===== config.mk =====
export PLATFORM = ihp-sg13g2
export DESIGN_NAME = cte_sched
export DESIGN_NICKNAME = d
export VERILOG_FILES = /design/src/rtl/cte_sched_pkg.sv /design/src/rtl/cte_sched_rr_arbiter.sv /design/src/rtl/cte_sched.sv
export SDC_FILE = /design/constraint.sdc
export NUM_CORES = 1
export LEC_CHECK = 0
export BUFFER_PORTS_ARGS = -buffer_cell sg13g2_buf_4
export CAP_MARGIN = 20
export CORE_MARGIN = 17
export CORE_UTILIZATION = 50
export DETAILED_ROUTE_END_ITERATION = 12
export PLACE_DENSITY = 0.78
export SYNTH_ARGS = -nofsm -noshare
export SYNTH_HDL_FRONTEND = slang
export SYNTH_SLANG_ARGS = --single-unit

===== constraint.sdc =====
create_clock -name clk -period 1.4 [get_ports clk]
set_input_delay 0.28 -clock clk [delete_from_list [all_inputs] [get_ports clk]]
set_output_delay 0.28 -clock clk [all_outputs]
set_load 0.01 [all_outputs]

===== src/rtl/cte_sched_pkg.sv =====
// rtl/cte_sched_pkg.sv - shared types and defaults for the counter-enable scheduler
package cte_sched_pkg;

   typedef enum logic [1:0] {
      IDLE  = 2'd0,
      GRANT = 2'd1,
      RUN   = 2'd2,
      DONE  = 2'd3
   } state_t;

   localparam int NREQ_DEF = 4;
   localparam int LENW_DEF = 3;
   localparam int CW_DEF   = 2;

   // Index width that stays legal for a single requester.
   function automatic int idx_w(input int n);
      return (n > 1) ? $clog2(n) : 1;
   endfunction

endpackage


===== src/rtl/cte_sched_rr_arbiter.sv =====
// rtl/cte_sched_rr_arbiter.sv - combinational round-robin pick starting at ptr
module rr_arbiter
   import cte_sched_pkg::*;
#(
   parameter int NREQ = NREQ_DEF,
   parameter int IW   = idx_w(NREQ)
) (
   input  logic [NREQ-1:0] req,
   input  logic [IW-1:0]   ptr,
   output logic [NREQ-1:0] onehot,
   output logic [IW-1:0]   index,
   output logic            valid
);

   always_comb begin
      int j;
      j      = 0;
      onehot = '0;
      index  = '0;
      valid  = 1'b0;
      // Walk from ptr upward, wrapping; ptr is always below NREQ.
      for (int off = 0; off < NREQ; off++) begin
         j = int'(ptr) + off;
         if (j >= NREQ) j = j - NREQ;
         if (!valid && req[j]) begin
            valid     = 1'b1;
            onehot[j] = 1'b1;
            index     = IW'(j);
         end
      end
   end

endmodule


===== src/rtl/cte_sched.sv =====
// rtl/cte_sched.sv - grants a shared counter to one requester for a burst of len counts
module cte_sched
   import cte_sched_pkg::*;
#(
   parameter int NREQ = NREQ_DEF,
   parameter int LENW = LENW_DEF,
   parameter int CW   = CW_DEF
) (
   input  logic                 clk,
   input  logic                 reset,
   input  logic [NREQ-1:0]      req,
   input  logic [NREQ*LENW-1:0] req_len,
   input  logic [CW-1:0]        cnt,
   output logic [NREQ-1:0]      gnt,
   output logic                 cte,
   output logic                 cnt_clr,
   output logic [NREQ-1:0]      done,
   output logic                 abort,
   output logic                 wrap
);

   localparam int IW = idx_w(NREQ);

   state_t           state, state_nx;
   logic [IW-1:0]    ptr;
   logic [IW-1:0]    win;
   logic [NREQ-1:0]  win_oh;
   logic [LENW-1:0]  rem;
   logic             aborted;

   logic [NREQ-1:0]  arb_onehot;
   logic [IW-1:0]    arb_index;
   logic             arb_valid;

   rr_arbiter #(.NREQ(NREQ), .IW(IW)) u_arb (
      .req    (req),
      .ptr    (ptr),
      .onehot (arb_onehot),
      .index  (arb_index),
      .valid  (arb_valid)
   );

   // Falling-edge state so the shared counter sees stable enables at its own edge.
   always_ff @(negedge clk or posedge reset) begin
      if (reset) begin
         state   <= IDLE;
         ptr     <= '0;
         win     <= '0;
         win_oh  <= '0;
         rem     <= '0;
         aborted <= 1'b0;
      end else begin
         state <= state_nx;
         case (state)
            IDLE: begin
               if (arb_valid) begin
                  win     <= arb_index;
                  win_oh  <= arb_onehot;
                  rem     <= req_len[arb_index*LENW +: LENW];
                  aborted <= 1'b0;
               end
            end
            RUN: begin
               rem <= rem - LENW'(1);
               if (!req[win]) aborted <= 1'b1;
            end
            DONE: begin
               ptr <= (win == IW'(NREQ - 1)) ? '0 : win + IW'(1);
            end
            default: ;
         endcase
      end
   end

   always_comb begin
      state_nx = state;
      gnt      = '0;
      cte      = 1'b0;
      cnt_clr  = 1'b0;
      done     = '0;
      abort    = 1'b0;
      case (state)
         IDLE: begin
            if (arb_valid) state_nx = GRANT;
         end
         GRANT: begin
            gnt      = win_oh;
            cnt_clr  = 1'b1;
            state_nx = (rem == '0) ? DONE : RUN;
         end
         RUN: begin
            gnt = win_oh;
            cte = req[win];
            if (!req[win] || rem == LENW'(1)) state_nx = DONE;
         end
         DONE: begin
            done     = win_oh;
            abort    = aborted;
            state_nx = IDLE;
         end
         default: state_nx = IDLE;
      endcase
   end

   assign wrap = cte & (&cnt);

endmodule


==> results.md <==
* Starting Density at 0.526
* Worst-Skew Late Latency at between 0.2 and 0.25 ns
* Detailed-route vias per instance at between 6 and 7
* Tot Pwr at approximately 2.7 mW
* Psw at 1.00 mW
* Sequential Power Share at 0.346
* CP bufs+invs at 1
* Final WL at approximately 6400 microns
* CP delay by family, top: simple AND/OR/NAND/NOR gates
* VDD IR-drop max at about 5700 uV
* Antenna violations before repair at 0
* Num CTS Buffers at 3
* Syn avg cell area at about 14 sq um
* Net Sw Frac at 0.373
* Final Worst Setup Slack at -0.601 ns
* Violated checks: setup timing
* Post-layout nets at around 260
* Power per standard cell area at around 800 mW/mm^2
* Residual DRC at 0
* Top cells by area, synth: dfrbpq_1 (34%), o21ai_1 (7.7%), mux4_1 (5.7%), a21oi_1 (5.0%), inv_1 (4.9%)
* Routability cong. at 0.478
* Sequential share of the synthesized area at 0.343
* Commonest non-fill, non-tap cell in the layout: buf_1
* Worst min path class: register to register
* Placed instance area at about 0.0027 sq mm
* Combinational power share at 0.569
* Clock power share at 0.085
* Final setup fails at 23
* Num rows at 16
* Pre-CTS setup slack at -0.517 ns
* Leakage at 70.7 nW
* Worst endpoint required time at about 1.1 ns
* Post-synthesis cell area at 0.00200 sq mm
* I/O pin total at 32
* H-tree depth at 1
* Post-DP HPWL at ~3700 microns
* CP max stage cell: mux4_1
* Vias in the first global route at between 1000 and 1500
* First-pass GRT wire length at 9580 microns
* GR Overflow Total at 0
* Clock Tree Buf Depth at 2
* Cell internal pwr at 1.69 mW
* CP cell instances: mux4_1, nor2b_2, and3_1, buf_4
* Slew at the pin closest to its max-slew limit at around 0.23 ns
* Max-fanout violation count at 0
* Headroom to the max-slew limit at 0.908
* Yosys warning count at 1
* # fillers at approximately 110
* Max Transition Viols Final at 0
* Die Ht at 97.2 microns
* Synthesized instance count at roughly 140
* Core ar. at 0.00380 sq mm
* DRT antenna net count at 0
* Setup Skew at roughly 0.016 ns
* Number of detailed-routing iterations run before antenna repair at 4
* Hold-fix buffers at CTS at 0
* Status: finished, violations left
* Largest net degree at the start of global routing at 9
* Share of cells above drive strength 1 at 0.346
* MaxCap Viol Count at 0
* Reg2reg setup slack at about 0.08 ns
* WS Path Type: register to output port
* CP Launch Type: register
* Wire length per cell at 27.0 microns
* Die X at approximately 97 microns
* Detailed-route via count at between 1500 and 2000
* Antenna fix cells at 0
* Setup TNS at -7.92 ns
* RSZ-0062 raised after global routing: true
* Post-synth top area share at 0.343
* Seq cells post-synth at 14
* Largest stage delay, worst path at 0.24 ns
* Post-synthesis cell type with the largest combined area: dfrbpq_1
* CTS tree: done
* Tapcells at 0
* Port bufs at 31
* Overall routing resource usage at 0.0927
* DRT iter0 DRCs at 172
* Critical path arrival at around 1.7 ns
* Hold violation count in the final report at 0
* P&R area growth vs syn at 68.5%
* Clock slew seen by the registers of the worst setup and hold paths at approximately 0.04 ns
* Clock root buffer: buf_2
* Mapped Nets at around 160
* Crit path capture type: output port
* Clk sinks at 14
* Peak fanout along the critical path at 3
* Design Area, Final at 0.00337 sq mm
* Synth cell types at 33
* Most frequent cells in the layout: buf_1 (43), inv_1 (27), buf_4 (27)
* Die ar. at roughly 0.0095 sq mm
synth_stat cells, drive strengths merged:
cell type  instances
inv               19
o21ai             17
dfrbpq            14
nor2              12
a21oi             11
nand2              9
buf                8
a21o               6
and2               6
nand3              5
a22oi              4
nor2b              4
a221oi             3
mux4               3
nand2b             3
and3               2
mux2               2
nor3               2
nor4               2
nand3b             1
nand4              1
or2                1
or3                1
or4                1
xor2               1
logic make-up (layout without fill, tap and decap cells):
logic type / after synthesis / count (layout) / share of synthesized area
compound gates: 41 / 41 / 0.209
xor+xnor: 1 / 1 / 0.00726
buf+inv: 27 / 126 / 0.138
flops: 14 / 14 / 0.343
mux: 5 / 5 / 0.0762
simple gates: 50 / 50 / 0.227
worst min-delay path, stage by stage, from the launching register on:
cell and delay (ns):
dfrbpq_1 0.19, nand2_2 0.04, o21ai_1 0.04
state kept, by name, summed over array words and instances (netlist names):
| name | count |
|---|---|
| aborted | 1 |
| ptr | 2 |
| rem | 3 |
| state | 2 |
| win | 2 |
| win_oh | 4 |
through the flow:
stage	hold WS (ns)	cells	utilization
finish	0.302	237	0.886
global route	0.327	237	0.886
CTS	0.291	233	0.854
detailed placement	0.282	205	0.723
global placement	0.278	205	0.723
floorplan	0.267	138	-
worst paths after layout:
check / startpoint / to / cells after the start
max in group asynchronous: reset / state[0] / 3
min: aborted / aborted / 2
min in group asynchronous: reset / aborted / 2
max: win[0] / wrap / 4
max reg2reg: ptr[1] / rem[0] / 7
min reg2reg: aborted / aborted / 2
what timing repair did:
action / CTS / global route
endpoints found under the setup margin: 23 / 23
pin swaps: 10 / 7
setup buffers: 13 / 6
endpoints found under the hold margin: 0 / 0
resized for setup: 32 / 16
area by class of cell:
cell class                      instances  area [sq um]  area share
Sequential cell                        14           691       0.205
Clock buffer                            3          27.2     0.00808
Timing Repair Buffer                   91          1320       0.390
Inverter                               18           129      0.0382
Multi-Input combinational cell         97          1130       0.335
Clock inverter                         14          76.2      0.0226
power by group through the flow:
stage	registers (mW)	logic, mW	clock network, mW
finish	0.931	1.53	0.228
CTS	0.915	1.35	0.207
detailed placement	0.915	1.20	0.0456
global placement	0.909	1.15	0.0456
global route	0.945	1.64	0.260
floorplan	0.897	0.839	0.0456
routing by layer:
layer   global-route usage  vias up  routed length (microns)
Metal1                   -      690                        -
Metal2               0.277      718                     3310
Metal3               0.113      124                     2370
Metal4             0.00422        0                      717
Metal5                   0        -                        0
(Power assumes the default switching activity.)
